[src/rtl/child_pkg.sv]
// rtl/child_pkg.sv - shared sizing helpers for the child_fifo leaf
//
// Purpose: constant functions that size the child_fifo pointers and
//          occupancy counter, plus the DEPTH legality predicate used by the
//          elaboration-time check in the top level.
// Ports:   none (package)
package child_pkg;

  // Read/write pointer width; pointers wrap naturally at DEPTH.
  function automatic int ptr_width(input int depth);
    return $clog2(depth);
  endfunction

  // Occupancy counter width; one extra bit so LEVEL can represent DEPTH.
  function automatic int level_width(input int depth);
    return $clog2(depth) + 1;
  endfunction

  // Natural pointer wrap only works for a power-of-two depth of at least 2.
  function automatic bit depth_ok(input int depth);
    return (depth >= 2) && ((depth & (depth - 1)) == 0);
  endfunction

endpackage

[src/rtl/child_fifo_mem.sv]
// rtl/child_fifo_mem.sv - DEPTH x WIDTH storage array for child_fifo
//
// Purpose: register-array storage with one synchronous write port and one
//          asynchronous read port. Storage is deliberately not reset; the
//          top level masks the output whenever the queue is empty.
// Ports:
//   clk    in   1      write clock
//   we     in   1      write enable
//   waddr  in   AW     write address
//   wdata  in   WIDTH  write data
//   raddr  in   AW     read address
//   rdata  out  WIDTH  read data (combinational from raddr)
module child_fifo_mem
  import child_pkg::*;
#(
  parameter int WIDTH = 1,
  parameter int DEPTH = 4,
  parameter int AW    = ptr_width(DEPTH)
) (
  input  logic             clk,
  input  logic             we,
  input  logic [AW-1:0]    waddr,
  input  logic [WIDTH-1:0] wdata,
  input  logic [AW-1:0]    raddr,
  output logic [WIDTH-1:0] rdata
);

  logic [WIDTH-1:0] mem [DEPTH];

  always_ff @(posedge clk) begin
    if (we) begin
      mem[waddr] <= wdata;
    end
  end

  assign rdata = mem[raddr];

endmodule

[src/rtl/child_fifo.sv]
// rtl/child_fifo.sv - parametrised first-word-fall-through FIFO leaf cell
//
// Purpose: carries WIDTH-bit data from I to O through a DEPTH-entry FWFT
//          queue with valid/ready handshakes on both sides.
// Ports:
//   clk      in   1       rising-edge clock
//   rst      in   1       asynchronous active-high reset
//   I        in   WIDTH   write data
//   I_VALID  in   1       write request
//   I_READY  out  1       space available (LEVEL != DEPTH)
//   O        out  WIDTH   head-of-queue data, 0 while empty
//   O_VALID  out  1       queue non-empty (LEVEL != 0)
//   O_READY  in   1       consumer accepts head
//   FLUSH    in   1       synchronous clear of pointers and LEVEL
//   LEVEL    out  LW      occupancy 0..DEPTH
module child_fifo
  import child_pkg::*;
#(
  parameter int WIDTH = 1,
  parameter int DEPTH = 4,
  parameter int PW    = ptr_width(DEPTH),
  parameter int LW    = level_width(DEPTH)
) (
  input  logic             clk,
  input  logic             rst,
  input  logic [WIDTH-1:0] I,
  input  logic             I_VALID,
  output logic             I_READY,
  output logic [WIDTH-1:0] O,
  output logic             O_VALID,
  input  logic             O_READY,
  input  logic             FLUSH,
  output logic [LW-1:0]    LEVEL
);

  if (!depth_ok(DEPTH)) begin : g_bad_depth
    $fatal(1, "child_fifo: DEPTH must be a power of two >= 2");
  end

  localparam logic [LW-1:0] FULL_LEVEL = LW'(DEPTH);

  logic [PW-1:0]    wr_ptr;
  logic [PW-1:0]    rd_ptr;
  logic [LW-1:0]    level;
  logic [WIDTH-1:0] rdata;
  logic             push;
  logic             pop;

  // Flags come only from the registered counter, so neither ready nor valid
  // has a combinational path from the opposite handshake input.
  assign I_READY = (level != FULL_LEVEL);
  assign O_VALID = (level != '0);
  assign push    = I_VALID & I_READY;
  assign pop     = O_VALID & O_READY;

  always_ff @(posedge clk or posedge rst) begin
    if (rst) begin
      wr_ptr <= '0;
      rd_ptr <= '0;
      level  <= '0;
    end else if (FLUSH) begin
      // Any transfer in the flush cycle is dropped; storage is left stale.
      wr_ptr <= '0;
      rd_ptr <= '0;
      level  <= '0;
    end else begin
      if (push) begin
        wr_ptr <= wr_ptr + 1'b1;
      end
      if (pop) begin
        rd_ptr <= rd_ptr + 1'b1;
      end
      if (push && !pop) begin
        level <= level + 1'b1;
      end else if (pop && !push) begin
        level <= level - 1'b1;
      end
    end
  end

  child_fifo_mem #(
    .WIDTH (WIDTH),
    .DEPTH (DEPTH),
    .AW    (PW)
  ) u_mem (
    .clk   (clk),
    .we    (push & ~FLUSH),
    .waddr (wr_ptr),
    .wdata (I),
    .raddr (rd_ptr),
    .rdata (rdata)
  );

  // Stale storage is never visible: the head is forced to 0 while empty.
  assign O     = O_VALID ? rdata : '0;
  assign LEVEL = level;

endmodule

[config.mk]
export PLATFORM = ihp-sg13g2
export DESIGN_NAME = child_fifo
export DESIGN_NICKNAME = d
export VERILOG_FILES = /design/src/rtl/child_pkg.sv /design/src/rtl/child_fifo_mem.sv /design/src/rtl/child_fifo.sv
export SDC_FILE = /design/constraint.sdc
export NUM_CORES = 1
export LEC_CHECK = 0
export BUFFER_PORTS_ARGS = -buffer_cell sg13g2_buf_4
export CAP_MARGIN = 20
export CELL_PAD_IN_SITES_DETAIL_PLACEMENT = 0
export CELL_PAD_IN_SITES_GLOBAL_PLACEMENT = 1
export CORE_MARGIN = 20
export CORE_UTILIZATION = 29
export DETAILED_ROUTE_END_ITERATION = 8
export GPL_TIMING_DRIVEN = 1
export PLACE_DENSITY = 0.6
export SETUP_SLACK_MARGIN = 0.4
export SYNTH_ARGS = -nofsm -noshare
export SYNTH_HDL_FRONTEND = slang
export SYNTH_SLANG_ARGS = --single-unit
[constraint.sdc]
create_clock -name clk -period 0.9 [get_ports clk]
set_input_delay 0.09 -clock clk [delete_from_list [all_inputs] [get_ports clk]]
set_output_delay 0.09 -clock clk [all_outputs]
set_load 0.01 [all_outputs]
[ihp-sg13g2_excerpts/config.mk]
# From ihp-sg13g2/config.mk (excerpt)
# The design's config.mk overrides what is set with ?=.
export DONT_USE_CELLS += \
sg13g2_lgcp_1 \
sg13g2_sighold \
sg13g2_slgcp_1 \
sg13g2_dfrbp_2
export IO_PLACER_V ?= Metal2
export IO_PLACER_H ?= Metal3
export MIN_ROUTING_LAYER    ?= Metal2
export MAX_ROUTING_LAYER    ?= Metal5
[ihp-sg13g2_excerpts/tech.lef]
# From ihp-sg13g2/lef/sg13g2_tech.lef (excerpt)
LAYER Metal1
  TYPE ROUTING ;
  DIRECTION HORIZONTAL ;
  PITCH 0.42 ;
  WIDTH 0.16 ;
END Metal1
LAYER Metal2
  TYPE ROUTING ;
  DIRECTION VERTICAL ;
  PITCH 0.48 ;
  WIDTH 0.20 ;
END Metal2
LAYER Metal3
  TYPE ROUTING ;
  DIRECTION HORIZONTAL ;
  PITCH 0.42 ;
  WIDTH 0.20 ;
END Metal3
LAYER Metal4
  TYPE ROUTING ;
  DIRECTION VERTICAL ;
  PITCH 0.48 ;
  WIDTH 0.20 ;
END Metal4
LAYER Metal5
  TYPE ROUTING ;
  DIRECTION HORIZONTAL ;
  PITCH 0.42 ;
  WIDTH 0.20 ;
END Metal5
# From ihp-sg13g2/lef/sg13g2_stdcell.lef (excerpt)
SITE CoreSite
  CLASS CORE ;
  SIZE 0.48 BY 3.78 ;
END CoreSite
[ihp-sg13g2_excerpts/setRC.tcl]
# From ihp-sg13g2/setRC.tcl (excerpt)
# kohm/um and pF/um, for estimates until the routed wires are extracted.
set_layer_rc -layer Metal2 -resistance 2.53519E-03 -capacitance 1.69121E-04
set_layer_rc -layer Metal3 -resistance 1.54329E-03 -capacitance 1.82832E-04
set_layer_rc -layer Metal4 -resistance 6.31424E-04 -capacitance 1.66454E-04
set_layer_rc -layer Metal5 -resistance 6.84051E-04 -capacitance 8.57431E-05
set_wire_rc -signal -resistance 2.07259E-03 -capacitance 1.73072E-04
set_wire_rc -clock -resistance 2.48603E-03 -capacitance 1.44812E-04
[ihp-sg13g2_excerpts/cells.lib]
/* Parts of the Liberty data used for synthesis and timing (excerpt, values as in the source). It
   holds, for a selection of cell families, the type with the most instances after synthesis of the
   first run. Some cells of the worst setup path after synthesis of the first run are included. Some
   of that path's arcs have their delay table, with only the index points near the path's slews and
   loads. Where several tables fit an arc's edges, the slowest sets its delay; tables that set no
   delay on this path are left out. Further tables are examples, with their first few index points
   only. Everything else is left out. */
/* ihp-sg13g2/lib/sg13g2_stdcell_typ_1p20V_25C.lib */
library (sg13g2_stdcell_typ_1p20V_25C) {
  delay_model : table_lookup;
  capacitive_load_unit (1,pf);
  leakage_power_unit : "1pW";
  time_unit : "1ns";
  voltage_unit : "1V";
  nom_temperature : 25;
  nom_voltage : 1.2;
  operating_conditions (sg13g2_stdcell_typ_1p20V_25C) {
    process : 1;
    temperature : 25;
    voltage : 1.2;
  }
  power_lut_template (POWER_7x7ds1) {
    variable_1 : input_transition_time;
    variable_2 : total_output_net_capacitance;
  }
  lu_table_template (TIMING_DELAY_7x7ds1) {
    variable_1 : input_net_transition;
    variable_2 : total_output_net_capacitance;
  }
  power_lut_template (passive_POWER_7x1ds1) {
    variable_1 : input_transition_time;
  }
  cell (sg13g2_a21oi_2) {
    area : 14.5152;
    pin (Y) {
      direction : "output";
      function : "!((A1*A2)+B1)";
      timing () {
        related_pin : "A2";
        timing_sense : negative_unate;
        timing_type : combinational;
        cell_rise (TIMING_DELAY_7x7ds1) {
          index_1 ("0.0186, 0.0966");
          index_2 ("0.001, 0.0468");
          values ( \
            "0.0509954, 0.185723", \
            "0.0785486, 0.218856" \
          );
        }
      }
    }
    pin (A1) {
      direction : "input";
      capacitance : 0.00581304;
    }
    pin (A2) {
      direction : "input";
      capacitance : 0.00608028;
    }
    pin (B1) {
      direction : "input";
      capacitance : 0.00564011;
    }
  }
  cell (sg13g2_buf_8) {
    area : 23.5872;
    pin (X) {
      direction : "output";
      function : "A";
      timing () {
        related_pin : "A";
        timing_sense : positive_unate;
        timing_type : combinational;
        cell_rise (TIMING_DELAY_7x7ds1) {
          index_1 ("0.0186, 0.0966, 0.174");
          index_2 ("0.001, 0.1872");
          values ( \
            "0.0558704, 0.128711", \
            "0.0936785, 0.167695", \
            "0.118276, 0.194256" \
          );
        }
      }
    }
    pin (A) {
      direction : "input";
      capacitance : 0.00856578;
    }
  }
  cell (sg13g2_dfrbpq_1) {
    area : 48.9888;
    cell_leakage_power : 510.516;
    pin (Q) {
      direction : "output";
      function : "IQ";
      timing () {
        related_pin : "CLK";
        timing_sense : non_unate;
        timing_type : rising_edge;
        cell_rise (TIMING_DELAY_7x7ds1) {
          index_1 ("0.0186, 0.0966, 0.174");
          index_2 ("0.001, 0.0234");
          values ( \
            "0.156312, 0.221556", \
            "0.193883, 0.259702", \
            "0.219552, 0.28525" \
          );
        }
      }
    }
    pin (CLK) {
      direction : "input";
      capacitance : 0.00276968;
      internal_power () {
        rise_power (passive_POWER_7x1ds1) {
          index_1 ("0.0186, 0.0966, 0.174");
          values ( \
            "0.0110468, 0.0106605, 0.0106869" \
          );
        }
      }
    }
    pin (D) {
      direction : "input";
      capacitance : 0.00141962;
    }
    pin (RESET_B) {
      direction : "input";
      capacitance : 0.00508666;
    }
    ff (IQ,IQN) {
      clear : "RESET_B'";
      clocked_on : "CLK";
      next_state : "D";
    }
  }
  cell (sg13g2_mux2_1) {
    area : 18.144;
    pin (X) {
      direction : "output";
      function : "(!S*A0)+(S*A1)";
      timing () {
        related_pin : "S";
        timing_sense : negative_unate;
        timing_type : combinational;
        when : "(A0 * !A1)";
        cell_rise (TIMING_DELAY_7x7ds1) {
          index_1 ("0.0966, 0.174");
          index_2 ("0.001, 0.0234, 0.039");
          values ( \
            "0.148863, 0.218209, 0.261906", \
            "0.169573, 0.238893, 0.282511" \
          );
        }
      }
    }
    pin (A0) {
      direction : "input";
      capacitance : 0.00278055;
    }
    pin (A1) {
      direction : "input";
      capacitance : 0.00288461;
    }
    pin (S) {
      direction : "input";
      capacitance : 0.00505031;
    }
  }
  cell (sg13g2_nand2_1) {
    area : 7.2576;
    cell_leakage_power : 81.2456;
    pin (Y) {
      direction : "output";
      function : "!(A*B)";
    }
    pin (A) {
      direction : "input";
      capacitance : 0.00288593;
    }
    pin (B) {
      direction : "input";
      capacitance : 0.00297812;
    }
  }
  cell (sg13g2_nor2_1) {
    area : 7.2576;
    cell_leakage_power : 82.9235;
    pin (Y) {
      direction : "output";
      function : "!(A+B)";
      internal_power () {
        related_pin : "B";
        rise_power (POWER_7x7ds1) {
          index_1 ("0.0186, 0.0966");
          index_2 ("0.001, 0.0234");
          values ( \
            "0.00214703, 0.00254861", \
            "0.00206685, 0.00230515" \
          );
        }
      }
    }
    pin (A) {
      direction : "input";
      capacitance : 0.00304068;
    }
    pin (B) {
      direction : "input";
      capacitance : 0.00291906;
    }
  }
  cell (sg13g2_nor2_2) {
    area : 10.8864;
    pin (Y) {
      direction : "output";
      function : "!(A+B)";
      timing () {
        related_pin : "A";
        timing_sense : negative_unate;
        timing_type : combinational;
        cell_fall (TIMING_DELAY_7x7ds1) {
          index_1 ("0.0186, 0.0966");
          index_2 ("0.001, 0.0234, 0.039");
          values ( \
            "0.0236448, 0.0508169, 0.0683908", \
            "0.0488899, 0.091966, 0.11369" \
          );
        }
      }
    }
    pin (A) {
      direction : "input";
      capacitance : 0.00580332;
    }
    pin (B) {
      direction : "input";
      capacitance : 0.00560432;
    }
  }
}
* Use of the excerpt's cells after synthesis of the first run
** Cells by type
- dfrbpq_1 :: count 11, area of all instances 538.9 um^2
- nor2_1 :: count 8, area of all instances 58.1 um^2
- nand2_1 :: count 5, area of all instances 36.3 um^2
- mux2_1 :: count 4, area of all instances 72.6 um^2
- buf_8 :: count 1, area of all instances 23.6 um^2
- a21oi_2 :: count 1, area of all instances 14.5 um^2
- nor2_2 :: count 1, area of all instances 10.9 um^2
- types not in the excerpt (22) :: count 37, area of all instances 417.3 um^2
- total :: count 68, area of all instances 1172.1 um^2

* Worst setup path after synthesis of the first run, arc by arc
Ideal clock, no wire load.
** Start of the path
- Path type :: register to register
- Clock arrival at the launching flip-flop :: 0.0000 ns
** Arcs
- dfrbpq_1 :: timing arc CLK -> Q, edge in and out rise -> rise, input slew 0.0000 ns, fanout 2, load 0.0187 pF, cell delay 0.1988 ns
- buf_8 :: timing arc A -> X, edge in and out rise -> rise, input slew 0.0851 ns, fanout 9, load 0.0303 pF, cell delay 0.0997 ns
- nor2_2 :: timing arc A -> Y, edge in and out rise -> fall, input slew 0.0314 ns, fanout 3, load 0.0113 pF, cell delay 0.0415 ns
- a21oi_2 :: timing arc A2 -> Y, edge in and out fall -> rise, input slew 0.0504 ns, fanout 6, load 0.0206 pF, cell delay 0.1210 ns
- nand4_1 :: timing arc D -> Y, edge in and out rise -> fall, input slew 0.1119 ns, fanout 1, load 0.0050 pF, cell delay 0.1449 ns
- mux2_1 :: timing arc S -> X, edge in and out fall -> rise, input slew 0.0986 ns, fanout 1, load 0.0014 pF, cell delay 0.1507 ns
** End of the path
- Arrival time :: 0.7566 ns
- Data required time :: 0.7822 ns
- Slack :: 0.0256 ns

==> results of run 1 <==
Yosys cell counts:
cell      count  area (um^2)
dfrbpq_1     11          539
nor2_1        8         58.1
nand2_1       5         36.3
a21oi_1       4         36.3
mux2_1        4         72.6
and3_1        3         38.1
inv_1         3         16.3
nand3_1       3         27.2
nor2b_1       3         27.2
a221oi_1      2         29.0
nand2b_1      2         18.1
nand3b_1      2         25.4
xor2_1        2         29.0
a21oi_2       1         14.5
and2_1        1         9.07
buf_1         1         7.26
buf_2         1         9.07
buf_8         1         23.6
inv_4         1         10.9
mux2_2        1         20.0
mux4_1        1         38.1
nand4_1       1         10.9
nor2_2        1         10.9
nor3_1        1         9.07
nor4_1        1         10.9
o21ai_1       1         9.07
or3_2         1         14.5
tiehi         1         7.26
xnor2_1       1         14.5
power by group through the flow:
stage,sequential (W),clock (W),combinational [W]
6_report,0.000777,0.000175,0.000207
5_1_grt,0.000782,0.000206,0.000226
4_1_cts,0.000777,0.000189,0.000188
3_5_place_dp,0.000792,0,0.000163
3_3_place_gp,0.000791,0,0.000165
2_1_floorplan,0.000781,0,0.000118
area by class of cell:
cell class,instances,area (um^2)
fillers,233,2160
multi-input cells,49,577
flip-flops and latches,11,546
repair buffers,31,459
inverters,4,29.0
tie cells,4,29.0
clock buffers,3,27.2
clock inverters,1,5.44
path summary, 6_finish.rpt:
kind,start,to,slack (ns)
worst min-delay path,FLUSH,LEVEL[2],0.07
min in group asynchronous,rst,LEVEL[1],0.27
max in group asynchronous,rst,rd_ptr[0],0.60
worst min register to register,u_mem.mem[2],u_mem.mem[2],0.33
worst max-delay path,LEVEL[1],LEVEL[0],0.03
worst max register to register,LEVEL[1],LEVEL[0],0.03
kinds of logic (layout without fill, tap and decap cells):
| kind of cell | Yosys count | count (layout) | share of synthesized area |
|---|---|---|---|
| flops | 11 | 11 | 0.460 |
| xor+xnor | 3 | 3 | 0.0372 |
| buf+inv | 7 | 39 | 0.0573 |
| other cells | 1 | 4 | 0.00619 |
| simple gates | 32 | 32 | 0.252 |
| mux | 6 | 6 | 0.111 |
| compound gates | 8 | 8 | 0.0759 |
flip-flops by register name, indices dropped and copies added, names as in the netlist:
name / flops
u_mem.mem: 4
rd_ptr: 2
wr_ptr: 2
LEVEL: 3
cell usage in the layout (no fill, tap or decap), types with 2 or more instances in the layout:
| master | synthesis | final |
|---|---|---|
| buf_8 | 1 | 6 |
| buf_2 | 1 | 8 |
| tiehi | 1 | 4 |
| nand3b_1 | 2 | 2 |
| and3_1 | 3 | 3 |
| a21oi_1 | 4 | 4 |
| buf_1 | 1 | 11 |
| nor2_1 | 8 | 7 |
| nand2b_1 | 2 | 2 |
| nor2_2 | 1 | 2 |
| nand2_2 | 0 | 2 |
| nand3_1 | 3 | 3 |
| dfrbpq_2 | 0 | 4 |
| xor2_1 | 2 | 2 |
| inv_1 | 3 | 3 |
| mux2_1 | 4 | 4 |
| dfrbpq_1 | 11 | 7 |
| nand2_1 | 5 | 3 |
| a221oi_1 | 2 | 2 |
| buf_4 | 0 | 7 |
| nor2b_1 | 3 | 3 |
| buf_16 | 0 | 2 |
per-stage QoR:
stage / std cells / hold WS, ns
after floorplan: 71 / 0.221
after global placement: 84 / 0.251
after detailed placement: 84 / 0.251
after CTS: 100 / 0.0618
after global routing: 103 / 0.0598
final: 103 / 0.0697
critical path, cell delays in order, from the launching register on:
cell and delay [ns]:
dfrbpq_2 0.25, buf_2 0.11, o21ai_1 0.06, a221oi_1 0.14, nand2b_1 0.08, a21oi_1 0.08
per-layer routing:
layer	up-vias	part of all wire	GRT usage
Metal4	0	0.0096	0
Metal3	5	0.39	0.0486
Metal2	242	0.60	0.0797
Metal5	-	0	0
Metal1	310	-	-
repair_timing:
action                                  in CTS  in global routing
pin swaps                                    8                  7
hold endpoints to repair                     0                  0
gates resized for setup                     11                 10
setup buffers                               12                  3
endpoints found under the setup margin      17                 17
==> run metrics, run 1 <==
worst hold stages 2; CP Class reg2reg; switching share of total power 0.185; CP Launch Type flip-flop; Initial Util 0.306; proportion of layout cells with a drive suffix above 1 0.359; DR WL/cell about 21 um; Initial DRC Count 29; post-route design area 0.00167 mm^2; Metal4 WL 21 um; crit share post-route 0.961; Metal3 routed WL 864 um; CTS max path bufs 2; CTS H-Tree Depth 1; Die Ht 104 um; die area about 0.011 mm^2; Synth Register Bits 11; post-synthesis sequential area ratio 0.460; final worst-path setup slack 0.0347 ns; Pint between 0.0009 and 0.001 W; CTS tree built; Hold Path Class in2reg; Crit path required time 0.94 ns; number of port buffers 11; Root Driver buf_2; Seq pwr share 0.670; core area roughly 0.0038 mm^2; CP Capture Type flip-flop; clock skew after layout 0.00321 ns; Clk network pwr share 0.151; largest net degree at the start of global routing 8; Pleak ~150 nW; number of diodes 0; Routed WL 2.19 mm; clk sinks 11; final core occ 0.437; hpwl dp 1.55 mm; row count 16; sw power 0.000214 W; Rel. slew slack 0.923; Crit Path Max Fanout 5; GP Congestion 0.472; first-pass GRT wire length approximately 3.5 mm; max-fanout violation count 0; P&R area growth vs syn 42.7%; # nets final 110; WP data arrival 0.90 ns; worst slack, placed 0.0600 ns; post-layout min period 0.865 ns; GRT Total Usage 0.0311; fmax 1160 MHz; vias in the first global route between 500 and 600; DP Area between 0.001 and 0.0015 mm^2; Yosys cell types 29; DR vias/cell 5.41; WL Metal2 1.31 mm; Comb pwr share 0.178; Slew Viols, Final 0; Gate Count Post-Synth 68; Pwr Total 0.00116 W; status finished, final reports clean; worst-case reg-to-reg path depth 5; number of routed nets with antenna violations 0; Pwr Density 693 mW/mm^2; # DRC 0; hold_buf cts 0; total iterations of the first detailed-routing run 4; Tapcells 0; Die X roughly 100 um; CTS Buf Count 3; highest ir drop seen on vdd 3.65 mV; RSZ-0062 raised after global routing yes; grt ovf 0; mean post-synth cell area 17.2 um^2; Max Cap Violations 0; initial antenna violation count 0; Clock Pin Slew Worst Setup and Hold Paths 0.07 ns; mapped cell area 0.00117 mm^2; worst skew pair latency 0.17 ns; setup_tns 0 ns; Final setup viols 0; I/O pin cnt 12; via count 557; final hold violations 0; Yosys warnings 1; worst slew pin tran 0.194 ns
No activity file was read; power rests on OpenSTA's default activity.
==> run 2: changes to the inputs <==
--- a/config.mk
+++ b/config.mk
@@ -13,8 +13,10 @@
 export CORE_UTILIZATION = 29
 export DETAILED_ROUTE_END_ITERATION = 8
 export GPL_TIMING_DRIVEN = 1
-export PLACE_DENSITY = 0.6
+export HOLD_SLACK_MARGIN = 0.12
+export PLACE_DENSITY = 0.59
 export SETUP_SLACK_MARGIN = 0.4
 export SYNTH_ARGS = -nofsm -noshare
 export SYNTH_HDL_FRONTEND = slang
+export SYNTH_HIERARCHICAL = 1
 export SYNTH_SLANG_ARGS = --single-unit
==> run 2 against run 1 <==
Effect of this change:
- clock-buffer cell count unchanged
- synthesized cell count increased by 5.9%
- routed wire length increased by 7.8%
==> run metrics, run 2 <==
Clk network pwr share 0.144 (-0.007); Clock Pin Slew Worst Setup and Hold Paths 0.06 ns (about the same); CP Class reg2reg; fmax 1170 MHz (+0.88%); Yosys cell types 24 (-17%); RSZ-0062 raised after global routing yes; status finished, final reports clean; post-layout min period 0.858 ns (-0.00754 ns); Metal3 routed WL 1.01 mm (+17%); Gate Count Post-Synth 72 (+5.9%); post-synthesis sequential area ratio 0.438 (-0.0217); GP Congestion 0.488 (+3.3%); top post-synthesis cells by area dfrbpq_1 44%, mux2_1 8.8%, o21ai_1 4.4%; Die X 105 um (+1.5%); Buffers & Inverters on Critical Path 0 (-1); CTS H-Tree Depth 1 (unchanged); Slew Viols, Final 0 (unchanged); highest ir drop seen on vdd 2.22 mV (-39%); proportion of layout cells with a drive suffix above 1 0.364 (+0.00526); Tapcells 0 (unchanged); reg2reg start LEVEL[0]; Cell Chain, Critical Path nand2b_1 -> o21ai_1 -> nor2_2 -> nand3b_1 -> mux2_1; CTS Buf Count 3 (unchanged); Root Driver buf_2; Yosys top cell area share 0.438 (-0.0217); R2R Path End u_mem/mem[2]; post-route design area 0.00173 mm^2 (+3.5%); CP Launch Type flip-flop; Crit Path Max Fanout 4 (-1); total iterations of the first detailed-routing run 3 (-1); Rel. slew slack 0.920 (-0.00314); number of diodes 0 (unchanged); Top FF cell, synth dfrbpq_1; via count 567 (+1.8%); Top Family by Delay on Critical Path simple AND/OR/NAND/NOR gates; R2R setup slack 0.04 ns (about the same); P&R area growth vs syn 40.7%; Yosys warnings 4 (+3); Comb pwr share 0.197 (+0.019); row count 16 (unchanged); most common library cell in the layout ignoring fill and taps buf_1; die area 0.0111 mm^2 (+3.0%); DR WL/cell 22.1 um (+3.8%); hpwl dp 1.68 mm (+8.1%); Initial Util 0.314 (+0.00802); CTS tree built; Synth Register Bits 11 (unchanged); Seq pwr share 0.658 (-0.012); number of routed nets with antenna violations 0 (unchanged); Max stage delay cell, worst path dfrbpq_2; Largest Register u_mem/mem; max FFs per register 4 (unchanged); Metal4 WL 4 um (-81%); first-pass GRT wire length 3.74 mm (+7.2%); Initial DRC Count 22 (-24%); core area 0.00392 mm^2 (+2.3%); top routing layer in use Metal4; final hold violations 0 (unchanged); DP Area 0.00145 mm^2 (+5.7%); mapped cell area 0.00123 mm^2 (+5.0%); critical path depth 5 (unchanged); Die Ht 105 um (+1.5%); sw power 0.000214 W (about the same); clock skew after layout 0.000630 ns (-0.00258 ns); Pleak 151 nW (+1.7%); final core occ 0.442 (+0.00511); Pwr Total 0.00118 W (+1.5%); crit share post-route 0.953 (-0.00838); FILL cells 239 (+2.6%); vias in the first global route 613 (+9.3%); # nets final 114 (+3.6%); switching share of total power 0.182 (-0.00279); WP data arrival 0.91 ns (about the same); Max Cap Violations 0 (unchanged); CP max stage delay 0.21 ns (-0.04 ns); worst-case reg-to-reg path depth 5 (unchanged); mean post-synth cell area 17.1 um^2 (-0.88%); most frequent cells in the layout 11 x buf_1, 7 x buf_2, 7 x buf_4, 7 x buf_8, 7 x dfrbpq_1; synth cell count leaders 11 x dfrbpq_1, 6 x inv_1, 6 x mux2_1, 6 x nor2_1, 6 x o21ai_1; initial antenna violation count 0 (unchanged); most common cell in the synthesized netlist dfrbpq_1; largest area contributor in the netlist dfrbpq_1; Crit path required time 0.95 ns (about the same); # DRC 0 (unchanged); WL Metal2 1.35 mm (+3.1%); number of port buffers 11 (unchanged); GRT Total Usage 0.0326 (+0.00157); CP startpoint LEVEL[0]; worst skew pair latency 0.16 ns (about the same); Routed WL 2.36 mm (+7.8%); DR vias/cell 5.30 (-2.0%); CTS max path bufs 2 (unchanged); clk sinks 11 (unchanged); Pwr Density 680 mW/mm^2 (-1.9%); Hold Path Class in2reg; crit path capture u_mem/mem[2]; Pint 0.000963 W (+1.8%); CP Capture Type flip-flop; max-fanout violation count 0 (unchanged); worst slew pin tran 0.201 ns (+0.00788 ns); setup_tns 0 ns (unchanged); grt ovf 0 (unchanged); Final setup viols 0 (unchanged); I/O pin cnt 12 (unchanged); largest net degree at the start of global routing 8 (unchanged)
run 2: worst min path at each step:
stage / start / to / slack, ns / cells past startpoint
after global placement: FLUSH / LEVEL[1] / 0.26 / 2
after detailed placement: FLUSH / LEVEL[1] / 0.27 / 2
after floorplan: I / u_mem/mem[0] / 0.22 / 1
after CTS: FLUSH / LEVEL[1] / 0.08 / 2
final: FLUSH / LEVEL[1] / 0.08 / 2
after global routing: FLUSH / LEVEL[1] / 0.07 / 2
run 2: area by class of cell:
cell class	instances	area, um^2	share of cell area
Inverter	7	41.7	0.0241
Clock inverter	1	5.44	0.00314
Clock buffer	3	27.2	0.0157
Timing Repair Buffer	31	474	0.274
Multi-Input combinational cell	50	608	0.351
Tie cell	4	29.0	0.0168
Sequential cell	11	546	0.316
run 2: routing by layer:
layer,up-vias,track usage
Metal1,324,-
Metal2,241,0.0851
Metal3,2,0.0501
Metal4,0,0
Metal5,-,0
run 2: kinds of logic after synthesis:
group / Yosys count / synth area share
multiplexers: 8 / 0.136
AND/OR/NAND/NOR: 30 / 0.240
XOR/XNOR: 1 / 0.0118
buffers and inverters: 10 / 0.0782
flip-flops: 11 / 0.438
other: 1 / 0.00590
AO/OA/AOI/OAI: 11 / 0.0900
run 2: through the flow:
step,setup WS [ns],hold WS [ns],std cells
final,0.0422,0.0831,107
after global routing,-0.0516,0.0732,107
after CTS,0.0226,0.0809,103
after detailed placement,0.0601,0.265,91
after global placement,0.0790,0.263,91
after floorplan,-0.00663,0.219,75
run 2: power by group through the flow:
stage | registers, W | clock network [W] | logic [W]
global route | 0.000781 | 0.000197 | 0.000252
CTS | 0.000775 | 0.000177 | 0.000222
global placement | 0.000787 | 0 | 0.000181
finish | 0.000774 | 0.000170 | 0.000232
detailed placement | 0.000787 | 0 | 0.000183
floorplan | 0.000784 | 0 | 0.000126
run 2: timing repair:
item / 4_1_cts / 5_1_grt
gates resized for setup: 10 / 10
setup endpoints to repair: 17 / 17
hold endpoints to repair: 3 / 3
pin swaps: 6 / 4
setup buffers: 8 / 4
==> run 3: changes to the inputs <==
--- a/config.mk
+++ b/config.mk
@@ -5,6 +5,7 @@
 export SDC_FILE = /design/constraint.sdc
 export NUM_CORES = 1
 export LEC_CHECK = 0
+export ABC_AREA = 1
 export BUFFER_PORTS_ARGS = -buffer_cell sg13g2_buf_4
 export CAP_MARGIN = 20
 export CELL_PAD_IN_SITES_DETAIL_PLACEMENT = 0
@@ -14,7 +15,7 @@
 export DETAILED_ROUTE_END_ITERATION = 8
 export GPL_TIMING_DRIVEN = 1
 export HOLD_SLACK_MARGIN = 0.12
-export PLACE_DENSITY = 0.59
+export PLACE_DENSITY = 0.62
 export SETUP_SLACK_MARGIN = 0.4
 export SYNTH_ARGS = -nofsm -noshare
 export SYNTH_HDL_FRONTEND = slang
==> run 3 against run 2 <==
Effect of this change:
- the run now ends with negative setup slack unresolved
- routed wire length down 8.2%
- sequential power is 26% higher
- worst hold slack got worse by 0.022 ns
- clock-buffer cell count unchanged
- critical path depth is 3 higher
- largest power group unchanged
==> run metrics, run 3 <==
status complete, but fails checks; failing checks negative setup slack; mean post-synth cell area 13.4 um^2 (-22%); CTS tree built; vias in the first global route 636 (+3.8%); Largest Register u_mem/mem; initial antenna violation count 0 (unchanged); Yosys top cell area share 0.443 (+0.00457); Top FF cell, synth dfrbpq_1; CTS Buf Count 3 (unchanged); DR WL/cell 16.8 um (-24%); proportion of layout cells with a drive suffix above 1 0.380 (+0.0154); GP Congestion 0.479 (-1.7%); Tapcells 0 (unchanged); fmax 1010 MHz (-13%); number of port buffers 11 (unchanged); setup_tns -0.243 ns (-0.243 ns); DP Area 0.00147 mm^2 (+1.8%); worst slack, placed -0.0300 ns (-0.0900 ns); CP max stage delay 0.20 ns (about the same); most common library cell in the layout ignoring fill and taps nand2_1; I/O pin cnt 12 (unchanged); switching share of total power 0.291 (+0.109); Slew Viols, Final 0 (unchanged); first-pass GRT wire length 3.59 mm (-3.9%); grt ovf 0 (unchanged); Placed Instances 114 (+25%); via count 640 (+13%); post-route design area 0.00169 mm^2 (-2.2%); highest ir drop seen on vdd 10.6 mV (+380%); Pwr Density 1260 mW/mm^2 (+86%); row count 16 (unchanged); CP Launch Type flip-flop; Final setup viols 6 (+6); mapped cell area 0.00122 mm^2 (-1.0%); WP data arrival 1.04 ns (+0.13 ns); Crit path required time 0.95 ns (about the same); clock skew after layout 0.00397 ns (+0.00334 ns); crit share post-route 1.10 (+0.146); die area 0.0110 mm^2 (-0.64%); most common cell in the synthesized netlist nand2_1; Root Driver buf_2; Clock Pin Slew Worst Setup and Hold Paths 0.07 ns (about the same); Layout Cells excl Fill 129 (+21%); CP Class reg2reg; CTS max path bufs 2 (unchanged); Routed WL 2.17 mm (-8.2%); sw power 0.000622 W (+190%); number of routed nets with antenna violations 0 (unchanged); # DRC 0 (unchanged); total iterations of the first detailed-routing run 4 (+1); Pleak 145 nW (-4.1%); Crit Path Max Fanout 4 (unchanged); largest area contributor in the netlist dfrbpq_1; Gate Count Post-Synth 91 (+26%); Comb pwr share 0.455 (+0.258); max FFs per register 4 (unchanged); largest net degree at the start of global routing 9 (+1); Die Ht 105 um (-0.32%); GRT Total Usage 0.0303 (-0.00228); Hold Path Class in2reg; CP Capture Type flip-flop; worst slew pin tran 0.198 ns (-0.00295 ns); Cell Chain, Critical Path nor2_2 -> nand2_2 -> nand2_2 -> nand3_1 -> buf_1 -> nand3_1 -> nand2b_1 -> o21ai_1; Pwr Total 0.00214 W (+82%); Clk network pwr share 0.088 (-0.056); post-synthesis sequential area ratio 0.443 (+0.00457); Initial Util 0.313 (-0.000923); final worst-path setup slack -0.0893 ns (-0.132 ns); most frequent cells in the layout 18 x nand2_1, 14 x buf_1, 8 x nand2_2, 8 x nand3_1; core area 0.00389 mm^2 (-0.74%); DR vias/cell 4.96 (-6.4%); Rel. slew slack 0.921 (+0.00118); Initial DRC Count 27 (+23%); Seq pwr share 0.458 (-0.200); worst skew pair latency 0.18 ns (+0.02 ns); Yosys cell types 21 (-13%); Yosys warnings 4 (unchanged); hpwl dp 1.65 mm (-1.9%); Pint 0.00151 W (+57%); Synth Register Bits 11 (unchanged); clk sinks 11 (unchanged); synth cell count leaders 22 x nand2_1, 11 x dfrbpq_1, 9 x inv_1, 8 x nand3_1, 6 x nor2_1; post-layout min period 0.989 ns (+0.132 ns); number of diodes 0 (unchanged); RSZ-0062 raised after global routing yes; Die X 105 um (-0.32%); Max Cap Violations 0 (unchanged); CTS H-Tree Depth 1 (unchanged); P&R area growth vs syn 39.0%; final hold violations 0 (unchanged); top post-synthesis cells by area dfrbpq_1 44%, nand2_1 13%, nand3_1 6.0%; Max stage delay cell, worst path dfrbpq_2; # nets final 136 (+19%); max-fanout violation count 0 (unchanged)
## run 3: path summary, 6_finish.rpt
path	startpoint	end	slack, ns	cells after the start
setup / recovery	LEVEL[0]	LEVEL[1]	-0.09	8
hold / removal	FLUSH	wr_ptr[1]	0.06	2
setup reg to reg	LEVEL[0]	LEVEL[1]	-0.09	8
hold reg to reg	u_mem/mem[1]	u_mem/mem[1]	0.30	2
max in group asynchronous	rst	rd_ptr[1]	0.61	2
min in group asynchronous	rst	wr_ptr[1]	0.27	2
## run 3: area by class of cell
cell class	instances	area (um^2)
fillers	257	2200
multi-input cells	66	611
flip-flops and latches	11	546
repair buffers	31	381
inverters	13	92.5
tie cells	4	29.0
clock buffers	3	27.2
clock inverters	1	5.44
## run 3: per-layer routing
metal,global-route usage,wire length (um)
Metal5,0,0
Metal4,0,40
Metal3,0.0493,951
Metal2,0.0755,1180
## run 3: critical path, delay by kind of cell, from the launching register on
kind | cells | cell delay, ns
buffers and inverters | 1 | 0.11
AO/OA/AOI/OAI | 1 | 0.08
flip-flops | 1 | 0.20
AND/OR/NAND/NOR | 6 | 0.48
## run 3: cells by family after synthesis
logic type	share of synthesized area
flops	0.443
other cells	0.00596
xor+xnor	0.0119
simple gates	0.408
buf+inv	0.0700
compound gates	0.0611
## run 3: stage by stage
stage / util / hold slack (ns)
after floorplan: - / 0.149
after global placement: 0.378 / 0.264
after detailed placement: 0.378 / 0.266
after CTS: 0.415 / 0.0667
after global routing: 0.435 / 0.0538
final: 0.435 / 0.0611
## run 3: power groups by stage
stage	logic, W	registers [W]	clock network (W)
floorplan	0.000394	0.000999	0
global placement	0.000713	0.000989	0
detailed placement	0.000714	0.000990	0
CTS	0.000887	0.000978	0.000195
global route	0.00108	0.000991	0.000213
finish	0.000972	0.000977	0.000187
## run 3: repair_timing
| action | 4_1_cts | 5_1_grt |
|---|---|---|
| setup buffers | 4 | 7 |
| hold endpoints to repair | 8 | 8 |
| pin swaps | 4 | 8 |
| endpoints found under the setup margin | 17 | 17 |
| gates resized for setup | 17 | 8 |
